This design was run with modified .lib files in place of the original ASAP7 PDK's. Gate delays, capacitances and power were changed (see the excerpt below), so these are not the results of the original ASAP7. The PDK's .lef, .gds and wire RC files are unchanged.

## src/rtl/lcd_escrita.sv

```systemverilog
// Byte-level HD44780 write driver: latches one command/data byte, drives RS/DATA with
// setup time, produces one timed EN pulse with hold, then waits out the execution time.
module lcd_escrita #(
  parameter int unsigned SETUP_CYC = 2,
  parameter int unsigned EN_CYC    = 25,
  parameter int unsigned HOLD_CYC  = 2,
  parameter int unsigned EXEC_CYC  = 2500,
  parameter int unsigned LONG_CYC  = 82000
) (
  input  logic       Clock,
  input  logic       Reset_n,
  input  logic       wr_valid,
  input  logic       wr_rs,
  input  logic [7:0] wr_data,
  output logic       wr_ready,
  output logic       busy,
  output logic       LCD_RS,
  output logic       LCD_RW,
  output logic       LCD_EN,
  output logic [7:0] LCD_DATA
);

  typedef enum logic [2:0] {IDLE, SETUP, PULSE, HOLD, EXEC} state_t;

  localparam logic [20:0] SETUP_LD = 21'(SETUP_CYC - 1);
  localparam logic [20:0] EN_LD    = 21'(EN_CYC - 1);
  localparam logic [20:0] HOLD_LD  = 21'(HOLD_CYC - 1);
  // EXEC is left one cycle early so wr_ready is already high at edge k+T.
  localparam logic [20:0] EXEC_LD  = 21'(EXEC_CYC - 2);
  localparam logic [20:0] LONG_LD  = 21'(LONG_CYC - 2);

  state_t      state_q, state_d;
  logic [20:0] cnt_q, cnt_d;
  logic        ready_q, ready_d;
  logic        busy_q, busy_d;
  logic        en_q, en_d;
  logic        rs_q, rs_d;
  logic [7:0]  data_q, data_d;
  logic        long_wait;
  logic        wait_is_one;

  // Clear display (0x01) and return home (0x02/0x03) need the long execution wait.
  function automatic logic is_long_cmd(input logic rs, input logic [7:0] b);
    return !rs && ((b[7:1] == 7'b0000_001) || (b == 8'h01));
  endfunction

  assign long_wait   = is_long_cmd(rs_q, data_q);
  assign wait_is_one = long_wait ? (LONG_CYC == 1) : (EXEC_CYC == 1);

  always_comb begin
    state_d = state_q;
    cnt_d   = cnt_q;
    ready_d = ready_q;
    busy_d  = busy_q;
    en_d    = en_q;
    rs_d    = rs_q;
    data_d  = data_q;
    case (state_q)
      IDLE: begin
        ready_d = 1'b1;
        busy_d  = 1'b0;
        if (wr_valid && ready_q) begin
          rs_d    = wr_rs;
          data_d  = wr_data;
          ready_d = 1'b0;
          busy_d  = 1'b1;
          cnt_d   = SETUP_LD;
          state_d = SETUP;
        end
      end
      SETUP: begin
        if (cnt_q == 21'd0) begin
          en_d    = 1'b1;
          cnt_d   = EN_LD;
          state_d = PULSE;
        end else begin
          cnt_d = cnt_q - 21'd1;
        end
      end
      PULSE: begin
        if (cnt_q == 21'd0) begin
          en_d    = 1'b0;
          cnt_d   = HOLD_LD;
          state_d = HOLD;
        end else begin
          cnt_d = cnt_q - 21'd1;
        end
      end
      HOLD: begin
        if (cnt_q == 21'd0) begin
          if (wait_is_one) begin
            ready_d = 1'b1;
            busy_d  = 1'b0;
            cnt_d   = 21'd0;
            state_d = IDLE;
          end else begin
            cnt_d   = long_wait ? LONG_LD : EXEC_LD;
            state_d = EXEC;
          end
        end else begin
          cnt_d = cnt_q - 21'd1;
        end
      end
      EXEC: begin
        if (cnt_q == 21'd0) begin
          ready_d = 1'b1;
          busy_d  = 1'b0;
          state_d = IDLE;
        end else begin
          cnt_d = cnt_q - 21'd1;
        end
      end
      default: begin
        state_d = IDLE;
        cnt_d   = 21'd0;
        en_d    = 1'b0;
      end
    endcase
  end

  always_ff @(posedge Clock or negedge Reset_n) begin
    if (!Reset_n) begin
      state_q <= IDLE;
      cnt_q   <= 21'd0;
      ready_q <= 1'b0;
      busy_q  <= 1'b0;
      en_q    <= 1'b0;
      rs_q    <= 1'b0;
      data_q  <= 8'h00;
    end else begin
      state_q <= state_d;
      cnt_q   <= cnt_d;
      ready_q <= ready_d;
      busy_q  <= busy_d;
      en_q    <= en_d;
      rs_q    <= rs_d;
      data_q  <= data_d;
    end
  end

  assign wr_ready = ready_q;
  assign busy     = busy_q;
  assign LCD_EN   = en_q;
  assign LCD_RS   = rs_q;
  assign LCD_DATA = data_q;
  assign LCD_RW   = 1'b0;

endmodule
```

## config.mk

```make
export PLATFORM = asap7
export DESIGN_NAME = lcd_escrita
export DESIGN_NICKNAME = d
export VERILOG_FILES = /design/src/rtl/lcd_escrita.sv
export SDC_FILE = /design/constraint.sdc
export NUM_CORES = 1
export LEC_CHECK = 0
export BUFFER_PORTS_ARGS = -buffer_cell BUFx2_ASAP7_75t_R
export CORE_UTILIZATION = 45
export CORNER = TC
export DETAILED_ROUTE_END_ITERATION = 10
export GPL_TIMING_DRIVEN = 0
export PLACE_DENSITY = 0.65
export SKIP_LAST_GASP = 1
export SYNTH_ARGS = -nofsm -noshare
export SYNTH_HDL_FRONTEND = slang
export SYNTH_SLANG_ARGS = --single-unit
export TC_NLDM_LIB_FILES = /design/modified/asap7sc7p5t_AO_RVT_TT_nldm_211120.lib /design/modified/asap7sc7p5t_INVBUF_RVT_TT_nldm_220122.lib /design/modified/asap7sc7p5t_OA_RVT_TT_nldm_211120.lib /design/modified/asap7sc7p5t_SIMPLE_RVT_TT_nldm_211120.lib /design/modified/asap7sc7p5t_SEQ_RVT_TT_nldm_220123.lib
```

## constraint.sdc

```tcl
# times in ps, capacitances in fF
create_clock -name Clock -period 315 [get_ports Clock]
set_input_delay 63 -clock Clock [delete_from_list [all_inputs] [get_ports Clock]]
set_output_delay 63 -clock Clock [all_outputs]
set_load 5 [all_outputs]
```

## asap7_excerpts/config.mk

```make
# Some lines of asap7/config.mk
# The design's config.mk overrides what is set with ?=.
export DONT_USE_CELLS          = *x1p*_ASAP7* *xp*_ASAP7*
export DONT_USE_CELLS          += SDF* ICG*
export PLACE_DENSITY ?= 0.60
export MIN_ROUTING_LAYER       ?= M2
export MIN_CLK_ROUTING_LAYER   ?= M4
export MAX_ROUTING_LAYER       ?= M7
```

## asap7_excerpts/tech.lef

```lef
# Some lines of asap7/lef/asap7_tech_1x_201209.lef
LAYER M1
  TYPE ROUTING ;
  DIRECTION VERTICAL ;
  PITCH 0.036 ;
  WIDTH 0.018 ;
END M1
LAYER M2
  TYPE ROUTING ;
  DIRECTION HORIZONTAL ;
  WIDTH 0.018 ;
  PITCH 0.045 0.036 ;
END M2
LAYER M3
  TYPE ROUTING ;
  DIRECTION VERTICAL ;
  PITCH 0.036 ;
  WIDTH 0.018 ;
END M3
LAYER M4
  TYPE ROUTING ;
  DIRECTION HORIZONTAL ;
  PITCH 0.048 ;
  WIDTH 0.024 ;
END M4
LAYER M5
  TYPE ROUTING ;
  DIRECTION VERTICAL ;
  PITCH 0.048 ;
  WIDTH 0.024 ;
END M5
LAYER M6
  TYPE ROUTING ;
  DIRECTION HORIZONTAL ;
  PITCH 0.064 ;
  WIDTH 0.032 ;
END M6
LAYER M7
  TYPE ROUTING ;
  DIRECTION VERTICAL ;
  PITCH 0.064 ;
  WIDTH 0.032 ;
  TYPE ROUTING ;
  DIRECTION VERTICAL ;
END M7
# Some lines of asap7/lef/asap7sc7p5t_28_R_1x_220121a.lef
SITE asap7sc7p5t
  CLASS CORE ;
  SIZE 0.054 BY 0.270 ;
END asap7sc7p5t
```

## asap7_excerpts/setRC.tcl

```tcl
# Some lines of asap7/setRC.tcl
# kohm/um and fF/um, for estimates until the routed wires are extracted.
set_layer_rc -layer M2 -resistance 4.62311E-02 -capacitance 1.84542E-01
set_layer_rc -layer M3 -resistance 3.63251E-02 -capacitance 1.53955E-01
set_layer_rc -layer M4 -resistance 2.03083E-02 -capacitance 1.89434E-01
set_layer_rc -layer M5 -resistance 1.93005E-02 -capacitance 1.71593E-01
set_layer_rc -layer M6 -resistance 1.18619E-02 -capacitance 1.76146E-01
set_layer_rc -layer M7 -resistance 1.25311E-02 -capacitance 1.47030E-01
set_wire_rc -signal -resistance 3.23151E-02 -capacitance 1.73323E-01
set_wire_rc -clock -resistance 5.13971E-02 -capacitance 1.44549E-01
```

## asap7_excerpts/modified/cells.lib

```liberty
/* modified .lib: these are not the original PDK's values */
/* An excerpt, not the whole library; the values are the modified ones that the flow read. It holds,
   for a selection of cell families, the type with the most total area after synthesis of the first
   run. It also covers part of the worst setup path after synthesis of the first run. Delay tables
   are given for some arcs of that path, cut to the rows and columns near its slews and loads. Where
   several tables fit an arc's edges, the slowest sets its delay; tables that set no delay on this
   path are left out. Further tables are examples, with their first few index points only. Units and
   nominal conditions, the same in each file, are given once. Everything else is left out. */
/* /design/modified/asap7sc7p5t_AO_RVT_TT_nldm_211120.lib (modified) */
library (asap7sc7p5t_AO_RVT_TT_nldm_211120) {
  delay_model : table_lookup;
  capacitive_load_unit (1,ff);
  leakage_power_unit : "1pW";
  time_unit : "1ps";
  voltage_unit : "1V";
  nom_voltage : 0.7;
  lu_table_template (delay_template_7x7_x1) {
    variable_1 : input_net_transition;
    variable_2 : total_output_net_capacitance;
  }
  power_lut_template (power_template_7x7_x1) {
    variable_1 : input_transition_time;
    variable_2 : total_output_net_capacitance;
  }
  cell (AO21x1_ASAP7_75t_R) {
    area : 0.08748;
    leakage_power () {
      value : 314.252;
    }
    pin (Y) {
      direction : output;
      function : "(A1 * A2) + (B)";
      timing () {
        related_pin : "A1";
        timing_sense : positive_unate;
        timing_type : combinational;
        cell_rise (delay_template_7x7_x1) {
          index_1 ("5, 10, 20");
          index_2 ("0.72, 1.44, 2.88");
          values ( \
            "12.7897, 15.2999, 19.8614", \
            "13.6395, 16.1486, 20.7058", \
            "15.2005, 17.7123, 22.2788" \
          );
        }
      }
      internal_power () {
        related_pin : "B";
        when : "(!A1 * !A2)";
        rise_power (power_template_7x7_x1) {
          index_1 ("5, 10, 20");
          index_2 ("0.72, 1.44");
          values ( \
            "0.108147, 0.112485", \
            "0.103696, 0.107789", \
            "0.0993345, 0.102784" \
          );
        }
      }
    }
    pin (A1) {
      direction : input;
      capacitance : 0.589387;
    }
    pin (A2) {
      direction : input;
      capacitance : 0.604221;
    }
    pin (B) {
      direction : input;
      capacitance : 0.604981;
    }
  }
}
/* /design/modified/asap7sc7p5t_INVBUF_RVT_TT_nldm_220122.lib (modified) */
library (asap7sc7p5t_INVBUF_RVT_TT_nldm_211120) {
  lu_table_template (delay_template_7x7_x1) {
    variable_1 : input_net_transition;
    variable_2 : total_output_net_capacitance;
  }
  cell (BUFx2_ASAP7_75t_R) {
    area : 0.0729;
    leakage_power () {
      value : 253.752;
    }
    pin (Y) {
      direction : output;
      function : "A";
    }
    pin (A) {
      direction : input;
      capacitance : 0.539622;
    }
  }
  cell (BUFx6f_ASAP7_75t_R) {
    area : 0.1458;
    pin (Y) {
      direction : output;
      function : "A";
      timing () {
        related_pin : "A";
        timing_sense : positive_unate;
        timing_type : combinational;
        cell_rise (delay_template_7x7_x1) {
          index_1 ("5, 10, 20");
          index_2 ("5.76, 11.52, 23.04");
          values ( \
            "11.6351, 14.5268, 19.9309", \
            "12.8088, 15.7046, 21.1083", \
            "15.0499, 17.9337, 23.3326" \
          );
        }
      }
    }
    pin (A) {
      direction : input;
      capacitance : 1.2149;
    }
  }
  cell (INVx1_ASAP7_75t_R) {
    area : 0.04374;
    leakage_power () {
      value : 132.501;
    }
    pin (Y) {
      direction : output;
      function : "!A";
      timing () {
        related_pin : "A";
        timing_sense : negative_unate;
        timing_type : combinational;
        cell_rise (delay_template_7x7_x1) {
          index_1 ("5, 10");
          index_2 ("0.72, 1.44, 2.88");
          values ( \
            "7.94322, 11.3174, 17.9118", \
            "10.0043, 13.3583, 19.9098" \
          );
        }
      }
    }
    pin (A) {
      direction : input;
      capacitance : 0.657124;
    }
  }
}
/* /design/modified/asap7sc7p5t_OA_RVT_TT_nldm_211120.lib (modified) */
library (asap7sc7p5t_OA_RVT_TT_nldm_211120) {
  lu_table_template (delay_template_7x7_x1) {
    variable_1 : input_net_transition;
    variable_2 : total_output_net_capacitance;
  }
  cell (OA21x2_ASAP7_75t_R) {
    area : 0.10206;
    leakage_power () {
      value : 462.337;
    }
    pin (Y) {
      direction : output;
      function : "(A1 * B) + (A2 * B)";
      timing () {
        related_pin : "A1";
        timing_sense : positive_unate;
        timing_type : combinational;
        cell_rise (delay_template_7x7_x1) {
          index_1 ("5, 10, 20");
          index_2 ("1.44, 2.88");
          values ( \
            "19.1418, 22.4886", \
            "20.522, 23.8665", \
            "23.526, 26.8198" \
          );
        }
      }
    }
    pin (A1) {
      direction : input;
      capacitance : 0.549137;
    }
    pin (A2) {
      direction : input;
      capacitance : 0.579042;
    }
    pin (B) {
      direction : input;
      capacitance : 0.566927;
    }
  }
}
/* /design/modified/asap7sc7p5t_SIMPLE_RVT_TT_nldm_211120.lib (modified) */
library (asap7sc7p5t_SIMPLE_RVT_TT_nldm_211120) {
  lu_table_template (delay_template_7x7_x1) {
    variable_1 : input_net_transition;
    variable_2 : total_output_net_capacitance;
  }
  power_lut_template (power_template_7x7_x1) {
    variable_1 : input_transition_time;
    variable_2 : total_output_net_capacitance;
  }
  cell (AND2x2_ASAP7_75t_R) {
    area : 0.08748;
    leakage_power () {
      value : 317.546;
    }
    pin (Y) {
      direction : output;
      function : "(A * B)";
      internal_power () {
        related_pin : "B";
        rise_power (power_template_7x7_x1) {
          index_1 ("5, 10");
          index_2 ("1.44, 2.88, 5.76");
          values ( \
            "0.161089, 0.168382, 0.17585", \
            "0.157978, 0.165191, 0.172829" \
          );
        }
      }
    }
    pin (A) {
      direction : input;
      capacitance : 0.65249;
    }
    pin (B) {
      direction : input;
      capacitance : 0.710535;
    }
  }
  cell (AND3x4_ASAP7_75t_R) {
    area : 0.20412;
    pin (Y) {
      direction : output;
      function : "(A * B * C)";
      timing () {
        related_pin : "C";
        timing_sense : positive_unate;
        timing_type : combinational;
        cell_rise (delay_template_7x7_x1) {
          index_1 ("20, 40");
          index_2 ("2.88, 5.76, 11.52");
          values ( \
            "26.2184, 29.7616, 35.6607", \
            "29.0223, 32.5924, 38.4897" \
          );
        }
      }
    }
    pin (A) {
      direction : input;
      capacitance : 1.34313;
    }
    pin (B) {
      direction : input;
      capacitance : 1.28634;
    }
    pin (C) {
      direction : input;
      capacitance : 1.32947;
    }
  }
  cell (AND4x1_ASAP7_75t_R) {
    area : 0.10206;
    pin (Y) {
      direction : output;
      function : "(A * B * C * D)";
      timing () {
        related_pin : "C";
        timing_sense : positive_unate;
        timing_type : combinational;
        cell_rise (delay_template_7x7_x1) {
          index_1 ("10, 20");
          index_2 ("0.72, 1.44, 2.88");
          values ( \
            "25.3252, 28.8104, 34.6747", \
            "26.8572, 30.3404, 36.1989" \
          );
        }
      }
    }
    pin (A) {
      direction : input;
      capacitance : 0.802737;
    }
    pin (B) {
      direction : input;
      capacitance : 0.745903;
    }
    pin (C) {
      direction : input;
      capacitance : 0.74156;
    }
    pin (D) {
      direction : input;
      capacitance : 0.766502;
    }
  }
  cell (AND5x2_ASAP7_75t_R) {
    area : 0.2916;
    pin (Y) {
      direction : output;
      function : "(A * B * C * D * E)";
      timing () {
        related_pin : "E";
        timing_sense : positive_unate;
        timing_type : combinational;
        cell_rise (delay_template_7x7_x1) {
          index_1 ("20, 40");
          index_2 ("5.76, 11.52, 23.04");
          values ( \
            "44.2754, 55.3009, 75.2623", \
            "46.8155, 57.8343, 77.7925" \
          );
        }
      }
    }
    pin (A) {
      direction : input;
      capacitance : 1.34651;
    }
    pin (B) {
      direction : input;
      capacitance : 1.28111;
    }
    pin (C) {
      direction : input;
      capacitance : 1.32005;
    }
    pin (D) {
      direction : input;
      capacitance : 1.27928;
    }
    pin (E) {
      direction : input;
      capacitance : 1.26216;
    }
  }
  cell (MAJx2_ASAP7_75t_R) {
    area : 0.13122;
    leakage_power () {
      value : 444.409;
    }
    pin (Y) {
      direction : output;
      function : "(A * B) + (A * C) + (B * C)";
      timing () {
        related_pin : "A";
        timing_sense : positive_unate;
        timing_type : combinational;
        cell_rise (delay_template_7x7_x1) {
          index_1 ("5, 10");
          index_2 ("1.44, 2.88");
          values ( \
            "17.8813, 21.0543", \
            "19.0985, 22.2652" \
          );
        }
      }
    }
    pin (A) {
      direction : input;
      capacitance : 0.543832;
    }
    pin (B) {
      direction : input;
      capacitance : 1.02622;
    }
    pin (C) {
      direction : input;
      capacitance : 0.872699;
    }
  }
  cell (NAND3x1_ASAP7_75t_R) {
    area : 0.16038;
    leakage_power () {
      value : 154.422;
    }
    pin (Y) {
      direction : output;
      function : "(!A) + (!B) + (!C)";
      timing () {
        related_pin : "A";
        timing_sense : negative_unate;
        timing_type : combinational;
        cell_rise (delay_template_7x7_x1) {
          index_1 ("5, 10, 20");
          index_2 ("0.72, 1.44");
          values ( \
            "6.51217, 8.65104", \
            "7.61006, 9.76116", \
            "9.85791, 12.0879" \
          );
        }
      }
    }
    pin (A) {
      direction : input;
      capacitance : 1.21597;
    }
    pin (B) {
      direction : input;
      capacitance : 1.18471;
    }
    pin (C) {
      direction : input;
      capacitance : 1.13552;
    }
  }
  cell (NOR2x1_ASAP7_75t_R) {
    area : 0.08748;
    leakage_power () {
      value : 118.17;
    }
    pin (Y) {
      direction : output;
      function : "(!A * !B)";
      timing () {
        related_pin : "A";
        timing_sense : negative_unate;
        timing_type : combinational;
        cell_rise (delay_template_7x7_x1) {
          index_1 ("5, 10");
          index_2 ("0.72, 1.44");
          values ( \
            "7.69181, 10.017", \
            "8.93795, 11.2815" \
          );
        }
      }
    }
    pin (A) {
      direction : input;
      capacitance : 1.30177;
    }
    pin (B) {
      direction : input;
      capacitance : 1.32233;
    }
  }
  cell (OR3x1_ASAP7_75t_R) {
    area : 0.08748;
    leakage_power () {
      value : 144.228;
    }
    pin (Y) {
      direction : output;
      function : "(A) + (B) + (C)";
      timing () {
        related_pin : "A";
        timing_sense : positive_unate;
        timing_type : combinational;
        cell_rise (delay_template_7x7_x1) {
          index_1 ("5, 10, 20");
          index_2 ("0.72, 1.44, 2.88");
          values ( \
            "10.7768, 13.2556, 17.9664", \
            "12.1341, 14.6083, 19.3264", \
            "14.4629, 16.943, 21.6664" \
          );
        }
      }
    }
    pin (A) {
      direction : input;
      capacitance : 0.573764;
    }
    pin (B) {
      direction : input;
      capacitance : 0.53647;
    }
    pin (C) {
      direction : input;
      capacitance : 0.536748;
    }
  }
  cell (TIEHIx1_ASAP7_75t_R) {
    area : 0.04374;
    leakage_power () {
      value : 1.3854;
    }
    pin (H) {
      direction : output;
      function : "1";
    }
  }
  cell (XNOR2x1_ASAP7_75t_R) {
    area : 0.17496;
    pin (Y) {
      direction : output;
      function : "(A * B) + (!A * !B)";
      timing () {
        related_pin : "B";
        timing_sense : positive_unate;
        timing_type : combinational;
        when : "A";
        cell_rise (delay_template_7x7_x1) {
          index_1 ("10, 20, 40");
          index_2 ("0.72, 1.44, 2.88");
          values ( \
            "21.9468, 24.1702, 27.9698", \
            "24.4268, 26.5975, 30.4084", \
            "28.4209, 30.6869, 34.6151" \
          );
        }
      }
    }
    pin (A) {
      direction : input;
      capacitance : 1.398;
    }
    pin (B) {
      direction : input;
      capacitance : 1.39504;
    }
  }
  cell (XNOR2x2_ASAP7_75t_R) {
    area : 0.16038;
    leakage_power () {
      value : 338.248;
    }
    pin (Y) {
      direction : output;
      function : "(A * B) + (!A * !B)";
    }
    pin (A) {
      direction : input;
      capacitance : 0.894843;
    }
    pin (B) {
      direction : input;
      capacitance : 0.86512;
    }
  }
}
/* /design/modified/asap7sc7p5t_SEQ_RVT_TT_nldm_220123.lib (modified) */
library (asap7sc7p5t_SEQ_RVT_TT_nldm_220123) {
  lu_table_template (delay_template_7x7) {
    variable_1 : input_net_transition;
    variable_2 : total_output_net_capacitance;
  }
  power_lut_template (passive_power_template_7x1) {
    variable_1 : input_transition_time;
  }
  cell (DFFASRHQNx1_ASAP7_75t_R) {
    area : 0.37908;
    leakage_power () {
      value : 453.031;
    }
    pin (QN) {
      direction : output;
      function : "IQN";
      timing () {
        related_pin : "CLK";
        timing_sense : non_unate;
        timing_type : rising_edge;
        cell_rise (delay_template_7x7) {
          index_1 ("5, 10");
          index_2 ("1.44, 2.88, 5.76");
          values ( \
            "37.8366, 43.5511, 53.0028", \
            "38.9911, 44.7094, 54.1617" \
          );
        }
      }
    }
    pin (CLK) {
      direction : input;
      capacitance : 0.615656;
      internal_power () {
        when : "(!D * !RESETN * !SETN * !QN)";
        rise_power (passive_power_template_7x1) {
          index_1 ("5, 10");
          values ( \
            "0.160208, 0.158465" \
          );
        }
      }
    }
    pin (D) {
      direction : input;
      capacitance : 0.747033;
    }
    pin (RESETN) {
      direction : input;
      capacitance : 0.983921;
    }
    pin (SETN) {
      direction : input;
      capacitance : 1.43567;
    }
    ff (IQN,IQNN) {
      clear : "!SETN";
      clocked_on : "CLK";
      next_state : "!D";
      preset : "!RESETN";
    }
  }
}
```

(results with the modified .lib)
Word-level counts from Yosys, hierarchy flattened
Cells that the tools add are included.
W data, S select, Z words.

storage, ports and cells
  output and inout port bits = 13
  bits of input ports = 12
  bits in registers = 36

operators by class
  mux-type cells = 20
  reduce and logical (&&, ||, !) cells = 13
  $add $sub $neg = 1
  bitwise logic cells = 1
  equal/unequal tests = 12

operators by type and width
  cell                     count
  $mux W21                 5
  $pmux W21 S5             1
  $logic_not A21 Y1        1
  $sub A21 B1 Y21 const B  1
  $mux W17                 1
  $mux W3                  5
  $pmux W3 S5              1
  $ne A2 B2 Y1 const B     6
  $eq A8 B1 Y1 const B     1
  $eq A7 B1 Y1 const B     1
  $eq A3 B2 Y1 const B     2
  $reduce_and A2 Y1        3
  $reduce_and A5 Y1        1
  $mux W1                  4
  $pmux W1 S2              2
  $eq A3 B1 Y1 const B     1
  $eq A3 B3 Y1 const B     1
  $logic_not A3 Y1         1
  $pmux W1 S3              1
  $reduce_and A3 Y1        1
  $reduce_or A3 Y1         1
  $logic_and A1 B1 Y1      2
  $reduce_bool A2 Y1       1
  $logic_not A1 Y1         1
  2 further kinds          2

Logic depth before layout (Yosys ltp)
Gate-level depths: netlist of the first run.

  depth after elaboration = 6
  mapped depth = 10
  gate-level depth less buffers = 6

Worst setup path after synthesis of the first run
OpenSTA, ideal clock, no wires.

  kind = register to register
  from = register cnt_q[2]
  to = register cnt_q[19]
  cell stages (with the launch flop) = 8
  setup time = 12.4 ps
  data arrival time = 243.2 ps
  clock period less this slack = 255.5 ps
  data required time = 302.6 ps
  path buffers = 1
  slack = 59.5 ps
  cells stage by stage = DFFASRHQNx1 -> AND3x4 -> AND4x1 -> BUFx6f -> AND4x2 -> AND5x2 -> XNOR2x1 -> AND2x4

between the ends
  longest elaborated chain between the ends = 3
  elaborated cells between the ends (all ways) = 9
  those cells by class = 1 x add/sub; 1 x eq/ne; 5 x mux; 2 x reduce/logical

RTL lines
  what                                                  line  text
  from (decl)                                           33    logic [20:0] cnt_q, cnt_d;
  from (signal assigned)                                132   cnt_q <= cnt_d;
  $sub A21 B1 Y21 or $logic_not A21 Y1 (tied branches)  --
  $mux W21 (tied with other cells)                      105   if (cnt_q == 21'd0) begin
  $pmux W21 S5 or $reduce_and A2 Y1 (tied branches)     --

Parallel ways exist; a longest one is shown, timed or not. The select of a mux whose other input is x is not followed.
A chain may end at the register's enable or synchronous reset.

Final worst setup path of the first run
  from = register cnt_q[11]
  to = register cnt_q[9]

between the ends
  longest elaborated chain between the ends = 3
  elaborated cells between the ends (all ways) = 7
  those cells by class = 1 x eq/ne; 4 x mux; 2 x reduce/logical

RTL lines
  what                                               line  text
  $logic_not A21 Y1 (*)                              --
  $mux W21 (tied with other cells)                   90    if (cnt_q == 21'd0) begin
  $pmux W21 S5 or $reduce_and A2 Y1 (tied branches)  --

Mark *: on every way between the ends. The rest lies on a longest branch, timed or not.

Cells and area after synthesis of the first run, for the excerpt's cell types
instances and area
  library cell                   count  total area (um^2)
  DFFASRHQNx1                    36     13.647
  AND2x2                         27     2.362
  AO21x1                         14     1.225
  INVx1                          26     1.137
  AND4x1                         10     1.021
  OA21x2                         8      0.816
  BUFx2                          11     0.802
  NAND3x1                        5      0.802
  XNOR2x2                        5      0.802
  OR3x1                          5      0.437
  AND3x4                         2      0.408
  XNOR2x1                        2      0.350
  AND5x2                         1      0.292
  BUFx6f                         2      0.292
  NOR2x1                         3      0.262
  MAJx2                          1      0.131
  TIEHIx1                        1      0.044
  types not in the excerpt (18)  65     7.100
  all cells                      224    31.930

Slew, load and delay along the worst setup path after synthesis of the first run
OpenSTA, ideal clock, no wires.

start of the path
  kind = register to register
  launch clock arrival = 0.0 ps

arc by arc
  library cell  timing arc  edge in and out  input transition (ps)  fanout  load (fF)  cell delay (ps)
  DFFASRHQNx1   CLK -> QN   rise -> rise     0.0                    4       4.76       48.6
  AND3x4        C -> Y      rise -> rise     36.8                   8       6.16       32.6
  AND4x1        C -> Y      rise -> rise     18.5                   1       1.21       29.0
  BUFx6f        A -> Y      rise -> rise     16.2                   10      7.44       15.0
  AND4x2        C -> Y      rise -> rise     10.4                   3       2.94       34.8
  AND5x2        E -> Y      rise -> rise     20.0                   3       2.87       38.7
  XNOR2x1       B -> Y      rise -> rise     19.3                   1       1.33       26.1
  AND2x4        B -> Y      rise -> rise     24.6                   1       0.75       18.3

at the end point
  data arrival time = 243.2 ps
  data required time = 302.6 ps
  slack = 59.5 ps

(results with the modified .lib)
==> run metrics, run 1 <==
status completed; number of global-route vias before repair between 2000 and 2500; hold violation count in the final report 0; Rel. slew slack 0.562; DRC errors left 0; setup TNS 0 ps; Max-cap violations 0; fin crit share 0.872; RSZ-0062 raised after global routing no; total power per unit cell area approximately 21000 nW/um^2; worst endpoint required time 341 ps; Final HPWL DP 430 um; I/O Buffers 23; Row Count 30; worst-margin pin slew 140 ps; post-synthesis sequential area ratio 0.427; total wire length 580 um; clock root buffer BUFx2; GR Overflow Total 0; post-CTS sizing 0; Clock Latency Late Sink approximately 38 ps; Non-Filler Instances 350; Vias about 2200; largest net degree at the start of global routing 37; clock-pin slew on the worst setup and hold paths between 20 and 30 ps; crit path kind reg2reg; n_diodes 0; CTS tree built; Post-synth top flop DFFASRHQNx1; 1st-iter DRT viols 37; worst hold start cnt_q[20]; global placer's final weighted congestion ~0.55; core area 67.8 sq um; CP Max Fanout 10; placed cell count around 340; dpl cell area 36.9 sq um; Tot GR Track Use 0.0680; Reg2Reg Capture Point cnt_q[9]; hold buffers post-CTS 0; r2r setup slk approximately 40 ps; Fmax approximately 3.6 GHz; Hold WC Path Type reg2reg; Synth Cell Area ~32 sq um; clock skew roughly 4.7 ps; wire per inst approximately 1.7 um; average vias per placed instance roughly 6.4; die area ~110 sq um; share of cells above drive strength 1 0.334; CP startpoint kind flip-flop; Netlist cell types 35; Seq cells post-synth 36; TritonCTS Buffers 5; Max Slew Vio Count 0; leak pwr 49.9 nW; Final ANT Viol Nets 0; Power, Total 0.772 mW; Crit. End Element flip-flop; Setup Fix Bufs, Post-CTS 0; cell count after synthesis around 220; Hold Crit Depth 1; ys async rst share 1.00; Starting Density 0.471; Final min period between 200 and 300 ps; peak supply drop ~4.9 mV; syn_area_per_cell 0.143 sq um; htree depth 2; Die X ~10 um; DRT Pass-1 Iters 4; post-route design area 37.6 sq um; Die H between 10 and 15 um; Max Buffers Root-to-Sink 2; final layout net count 301; first-pass GRT wire length between 900 and 1000 um; fillers about 370; Final Setup Violations 0; Worst Reg-to-Reg Cells 8; R2R Path Start cnt_q[11]; signal arrival time at the worst endpoint about 300 ps; YS warnings 1; hold worst-path end cnt_q[20]; Sink Count 36; IO Count 25; area growth from synthesis to layout 17.8%
==> sequential cells by signal, indices dropped and copies added (netlist names) <==
register / flops
wr_ready: 1
cnt_q: 21
LCD_DATA: 8
LCD_EN: 1
state_q: 3
busy: 1
LCD_RS: 1
==> cells in the mapped netlist (all sizes together), types with 6 or more instances <==
cell type  number  area, sq um
DFFASRHQN      36         13.6
AND2           28         2.51
INV            26         1.14
BUF            15         1.27
AND3           14         1.46
AO21           14         1.22
AND4           11         1.14
AOI21           9         1.05
NAND2           9        0.787
OA21            8        0.816
XNOR2           7         1.15
AO32            6        0.700
==> area by class of cell <==
class | count | area, sq um | share of cell area
plain buffers | 15 | 1.27 | 0.0337
clock buffers | 6 | 0.569 | 0.0151
clock inverters | 2 | 0.146 | 0.00388
inverters | 26 | 1.14 | 0.0302
multi-input cells | 145 | 15.8 | 0.420
flip-flops and latches | 36 | 13.6 | 0.363
well taps | 60 | 1.75 | 0.0465
tie cells | 37 | 1.62 | 0.0430
repair buffers | 23 | 1.68 | 0.0446
==> per-layer routing <==
metal / share of wire / wire (um) / up-vias / GRT usage
M1: - / - / 861 / -
M2: 0.41 / 237 / 1234 / 0.162
M3: 0.47 / 274 / 108 / 0.126
M4: 0.083 / 48 / 21 / 0.0233
M5: 0.034 / 20 / 0 / 0.0219
M6: 0 / 0 / 0 / 0
M7: 0 / 0 / - / 0
==> cell usage in the layout, fill, tap and decap left out, types with 2 or more instances in the layout <==
| cell type | n |
|---|---|
| OR5x1 | 2 |
| AO21x1 | 14 |
| AOI211x1 | 2 |
| TIEHIx1 | 36 |
| AND2x2 | 27 |
| NAND2x1 | 9 |
| OA21x2 | 8 |
| AND3x1 | 12 |
| AO32x1 | 6 |
| INVx1 | 26 |
| OAI21x1 | 5 |
| AOI21x1 | 9 |
| NOR2x1 | 3 |
| AND4x1 | 10 |
| XNOR2x2 | 5 |
| BUFx2 | 39 |
| AND3x4 | 2 |
| OR3x1 | 5 |
| DFFASRHQNx1 | 36 |
| BUFx3 | 2 |
| AND5x1 | 3 |
| OAI22x1 | 4 |
| NAND3x1 | 5 |
| OA211x2 | 3 |
| INVx3 | 2 |
| BUFx6f | 2 |
| OR2x2 | 2 |
| XNOR2x1 | 2 |
==> how the worst max path moves through the flow <==
| stage | startpoint | end | slack, ps | cells after the start |
|---|---|---|---|---|
| 5_1_grt | cnt_q[11] | cnt_q[9] | 32 | 8 |
| 3_3_place_gp | cnt_q[11] | cnt_q[9] | 47 | 8 |
| 6_report | cnt_q[11] | cnt_q[9] | 40 | 8 |
| 2_1_floorplan | cnt_q[2] | cnt_q[19] | 59 | 7 |
| 4_1_cts | cnt_q[11] | cnt_q[9] | 41 | 8 |
| 3_5_place_dp | cnt_q[11] | cnt_q[9] | 45 | 8 |
==> kinds of logic after synthesis <==
kind of cell | Yosys count | share of synthesized area
adder cells (fa/ha/maj) | 1 | 0.00411
AO/OA/AOI/OAI | 52 | 0.182
AND/OR/NAND/NOR | 85 | 0.273
flip-flops | 36 | 0.427
buffers and inverters | 41 | 0.0753
XOR/XNOR | 7 | 0.0361
other | 2 | 0.00274
==> power by group <==
part	switching, mW	leakage, nW	internal [mW]
clock network	0.0563	1.60	0.0206
registers	0.0411	8.98	0.106
logic	0.333	39.4	0.215
==> metrics by stage <==
stage,hold WS [ps],utilization,setup slack (ps)
after CTS,37.4,0.555,40.9
after global placement,38.4,0.544,47.4
final,37.2,0.555,40.4
after floorplan,36.0,-,59.5
after detailed placement,37.5,0.544,45.1
after global routing,39.8,0.555,31.8
==> critical path: stages, from the launching register on <==
cell         delay [ps]
DFFASRHQNx1          55
AND5x1               50
NAND2x1              11
OR4x1                30
BUFx2                21
AND2x2               32
BUFx2                30
AOI21x1              12
OA21x2               20
Note: power is estimated with default switching activity, not from simulation.
==> inputs of run 2 (changes only) <==
CORE_ASPECT_RATIO = 1.75   (was not set)
(results with the modified .lib)
==> run metrics, run 2 (same netlist as run 1, synthesis figures left out) <==
Final HPWL DP 463 um (+7.7%); dpl cell area 37.5 sq um (+1.6%); TritonCTS Buffers 5 (unchanged); share of cells above drive strength 1 0.334 (unchanged); Sw Ratio 0.560 (+0.00191); leak pwr 50.2 nW (+0.61%); Rel. slew slack 0.576 (+0.0139); r2r setup slk 42 ps (about the same); Crit. End Element flip-flop; M4 wire len 35 um (-27%); area growth from synthesis to layout 19.8%; Max Slew Vio Count 0 (unchanged); hold violation count in the final report 0 (unchanged); Setup Fix Bufs, Post-CTS 0 (unchanged); DR WL M3 340 um (+24%); Reg2Reg Capture Point cnt_q[9]; htree depth 2 (unchanged); cell-internal power 0.343 mW (+0.42%); Net Switching 0.436 mW (+1.2%); worst-margin pin slew 136 ps (-4.45 ps); Final min period 273 ps (-1.39 ps); die area 110 sq um (+1.2%); R2R Path Start cnt_q[14]; setup TNS 0 ps (unchanged); Die H 13.1 um (+26%); post-route design area 38.2 sq um (+1.7%); Sink Count 36 (unchanged); power share of the sequential group 0.190 (about the same); CP Max Fanout 10 (unchanged); Final Setup Violations 0 (unchanged); crit path cell chain AND5x1 -> NAND2x1 -> OR4x1 -> BUFx2 -> AND2x2 -> BUFx2 -> AOI21x1 -> OA21x2; signal arrival time at the worst endpoint 300 ps (about the same); Largest Register cnt_q; status completed; Hold WC Path Type reg2reg; core area 68.2 sq um (+0.65%); Die X 8.37 um (-20%); delay-heaviest family, CP simple AND/OR/NAND/NOR gates; Largest register FFs 21 (unchanged); IO Count 25 (unchanged); crit path kind reg2reg; CP bufs+invs 2 (unchanged); Worst path max stage delay 51 ps (-4 ps); n_diodes 0 (unchanged); global placer's final weighted congestion 0.528 (-4.4%); hold buffers post-CTS 0 (unchanged); Hold Crit Depth 1 (unchanged); wire per inst 1.58 um (-4.6%); Comb power frac 0.706 (-0.004); clock-pin slew on the worst setup and hold paths 18 ps (-10 ps); Starting Density 0.468 (-0.00302); Row Count 40 (+33%); CP startpoint kind flip-flop; total power per unit cell area 20400 nW/um^2 (-0.83%); post-CTS sizing 0 (unchanged); Max-cap violations 0 (unchanged); Fmax 3.66 GHz (+0.51%); fin crit share 0.867 (-0.00442); GR Overflow Total 0 (unchanged); Slowest cell on crit path AND5x1; CTS tree built; worst hold start cnt_q[20]; Vias 2156 (-3.1%); clock skew 3.24 ps (-1.45 ps); peak supply drop 4.38 mV (-9.8%); I/O Buffers 23 (unchanged); commonest non-fill, non-tap cells in the layout DFFASRHQNx1, TIEHIx1, BUFx2; clock root buffer BUFx4; 1st-iter DRT viols 78 (+110%); average vias per placed instance 5.83 (-8.3%); first-pass GRT wire length 986 um (+2.2%); Clock Latency Late Sink 39 ps (about the same); Final ANT Viol Nets 0 (unchanged); number of global-route vias before repair 2081 (+0.63%); Routed M2 length 196 um (-17%); hold worst-path end cnt_q[20]; RSZ-0062 raised after global routing no; cell repeated most along the worst path BUFx2; Clock power frac 0.103 (+0.003); worst endpoint required time 342 ps (about the same); total wire length 585 um (+0.86%); largest net degree at the start of global routing 37 (unchanged); DRC errors left 0 (unchanged); DRT Pass-1 Iters 3 (-1); Max Buffers Root-to-Sink 2 (unchanged); Tot GR Track Use 0.0712 (+0.00321); final layout net count 301 (unchanged); Worst Reg-to-Reg Cells 8 (unchanged)
-- run 2: changes by cell type in the layout (fill, tap and decap cells not counted), sizes merged --
cell	before	now
BUF	44	43
INV	28	29
-- run 2: final cells by class --
| class | instances | area [sq um] |
|---|---|---|
| clock inverters | 3 | 0.262 |
| plain buffers | 15 | 1.27 |
| well taps | 80 | 2.33 |
| repair buffers | 23 | 1.68 |
| fillers | 406 | 30.0 |
| tie cells | 37 | 1.62 |
| inverters | 26 | 1.14 |
| clock buffers | 5 | 0.510 |
| multi-input cells | 145 | 15.8 |
| flip-flops and latches | 36 | 13.6 |
-- run 2: power by group through the flow --
| stage | sequential, mW | combinational (mW) | clock, mW |
|---|---|---|---|
| global route | 0.152 | 0.579 | 0.0863 |
| CTS | 0.149 | 0.554 | 0.0827 |
| finish | 0.148 | 0.550 | 0.0806 |
| detailed placement | 0.150 | 0.552 | 0 |
| floorplan | 0.145 | 0.479 | 0 |
| global placement | 0.150 | 0.550 | 0 |
-- run 2: worst max-delay path by stage --
stage / slack, ps / depth (start not counted) / to / startpoint
floorplan: 59 / 7 / cnt_q[19] / cnt_q[2]
global placement: 46 / 8 / cnt_q[9] / cnt_q[11]
detailed placement: 45 / 8 / cnt_q[9] / cnt_q[11]
CTS: 42 / 8 / cnt_q[9] / cnt_q[14]
global route: 34 / 8 / cnt_q[3] / cnt_q[11]
finish: 42 / 8 / cnt_q[9] / cnt_q[14]
-- run 2: stage by stage --
stage               cells  power (mW)  utilization  hold slack (ps)  worst slack (ps)
global placement      362       0.700        0.549             37.4              46.2
finish                370       0.779        0.560             37.2              41.8
floorplan             259       0.625            -             36.0              59.5
CTS                   370       0.785        0.560             37.8              42.3
detailed placement    362       0.702        0.549             38.0              44.9
global route          370       0.817        0.560             39.3              33.7
-- run 2: layer usage --
layer,global-route usage,part of all wire,vias up
M1,-,-,861
M2,0.131,0.34,1212
M3,0.164,0.58,72
M4,0.0251,0.060,11
M5,0.0236,0.022,0
M6,0,0,0
M7,0,0,-
==> inputs of run 3 (changes only) <==
GPL_TIMING_DRIVEN = not set   (was 0)
(results with the modified .lib)
==> run metrics, run 3 (same netlist as run 1, synthesis figures left out) <==
Comb power frac 0.682 (-0.024); core area 68.2 sq um (unchanged); htree depth 2 (unchanged); Non-Filler Instances 363 (-1.9%); largest net degree at the start of global routing 37 (unchanged); Die X 8.37 um (unchanged); Row Count 40 (unchanged); setup TNS 0 ps (unchanged); Clock Latency Late Sink 38 ps (about the same); DRC errors left 0 (unchanged); Clock power frac 0.120 (+0.017); n_diodes 0 (unchanged); 1st-iter DRT viols 59 (-24%); Reg area 13.6 sq um (unchanged); CTS tree built; Fmax 3.59 GHz (-1.8%); Setup Fix Bufs, Post-CTS 0 (unchanged); crit path cell chain AND3x4 -> AND4x1 -> AND4x2 -> AND5x2 -> XNOR2x1 -> AND2x4; Vias 2148 (-0.37%); Power, Total 0.784 mW (+0.68%); Die H 13.1 um (unchanged); Hold WC Path Type reg2reg; Sink Count 36 (unchanged); Starting Density 0.468 (unchanged); Final min period 278 ps (+5.14 ps); crit path kind reg2reg; R2R Path Start cnt_q[0]; Max Buffers Root-to-Sink 2 (unchanged); signal arrival time at the worst endpoint 305 ps (+5 ps); clock root buffer BUFx4; CP startpoint kind flip-flop; worst endpoint required time 342 ps (about the same); average vias per placed instance 5.92 (+1.6%); commonest non-fill, non-tap cells in the layout DFFASRHQNx1, TIEHIx1, AND2x2; peak supply drop 4.49 mV (+2.6%); IO Count 25 (unchanged); Net Switching 0.433 mW (-0.57%); Largest register FFs 21 (unchanged); leak pwr 49.4 nW (-1.6%); wire per inst 1.65 um (+4.5%); final layout net count 294 (-2.3%); clock-pin slew on the worst setup and hold paths 19 ps (about the same); clock skew 2.76 ps (-0.482 ps); worst-margin pin slew 137 ps (+0.922 ps); die area 110 sq um (unchanged); total wire length 600 um (+2.6%); Final Setup Violations 0 (unchanged); number of global-route vias before repair 2095 (+0.67%); first-pass GRT wire length 985 um (-0.10%); Util after Layout 0.556 (-0.00491); Slowest cell on crit path DFFASRHQNx1; hold_ws 37.7 ps (+0.493 ps); CP bufs+invs 0 (-2); hold buffers post-CTS 0 (unchanged); CP Max Fanout 8 (-2); Sw Ratio 0.553 (-0.00694); DRT Pass-1 Iters 2 (-1); CP startpoint cnt_q[0]; GR Overflow Total 0 (unchanged); Largest Register cnt_q; placed cell count 355 (-1.9%); hold violation count in the final report 0 (unchanged); Max Slew Vio Count 0 (unchanged); Worst path max stage delay 60 ps (+9 ps); worst hold start cnt_q[20]; Crit. End Element flip-flop; Multi-input gate area 15.8 sq um (unchanged); Final HPWL DP 469 um (+1.2%); global placer's final weighted congestion 0.520 (-1.5%); Tot GR Track Use 0.0714 (+0.000182); status completed; fillers 388 (-4.4%); TritonCTS Buffers 5 (unchanged); area growth from synthesis to layout 18.7%; Final ANT Viol Nets 0 (unchanged); delay-heaviest family, CP simple AND/OR/NAND/NOR gates; power share of the sequential group 0.198 (+0.008); share of cells above drive strength 1 0.318 (-0.0165); fin crit share 0.884 (+0.0163); Max-cap violations 0 (unchanged); cell-internal power 0.351 mW (+2.3%); total power per unit cell area 20700 nW/um^2 (+1.6%); I/O Buffers 23 (unchanged); Rel. slew slack 0.573 (-0.00288); post-CTS sizing 0 (unchanged); RSZ-0062 raised after global routing no
run 3: changes by cell type in the layout (fill, tap and decap cells not counted):
cell    change
INVx5       -1
INVx3       -1
BUFx3       +6
BUFx6f      -2
BUFx2      -11
BUFx10      +2
run 3: power groups by stage:
stage | Clock, mW | Combinational, mW | Sequential, mW
floorplan | 0 | 0.479 | 0.145
global placement | 0 | 0.533 | 0.157
detailed placement | 0 | 0.533 | 0.158
CTS | 0.0956 | 0.535 | 0.156
global route | 0.0989 | 0.559 | 0.159
finish | 0.0940 | 0.535 | 0.155
run 3: area by class of cell:
cell class | instances | share of cell area
clock buffer | 7 | 0.0242
clock inverter | 1 | 0.00231
inverter | 26 | 0.0300
multi-input combinational | 145 | 0.417
sequential | 36 | 0.360
tap | 80 | 0.0615
tie | 37 | 0.0427
timing repair buffer | 31 | 0.0627
run 3: per-stage QoR:
step                      setup slack [ps]  cell area, sq um
after global placement                43.3              36.9
after CTS                             37.6              37.9
after global routing                  31.9              37.9
after detailed placement              41.3              36.9
after floorplan                       59.5              33.5
final                                 36.7              37.9
run 3: per-layer routing:
metal / routed length, um / track usage / up-vias
M3: 348 / 0.161 / 81
M6: 0 / 0 / 0
M1: - / - / 846
M2: 197 / 0.137 / 1210
M5: 12 / 0.0203 / 0
M7: 0 / 0 / -
M4: 42 / 0.0274 / 11
run 3: final timing paths:
kind                               endpoint  slack [ps]  depth (start not counted)
min in group asynchronous       LCD_DATA[6]          51                          1
max in group asynchronous          cnt_q[0]         236                          1
worst max register to register    cnt_q[19]          37                          6
worst min register to register    cnt_q[20]          38                          1
worst min-delay path              cnt_q[20]          38                          1
worst max-delay path              cnt_q[19]          37                          6
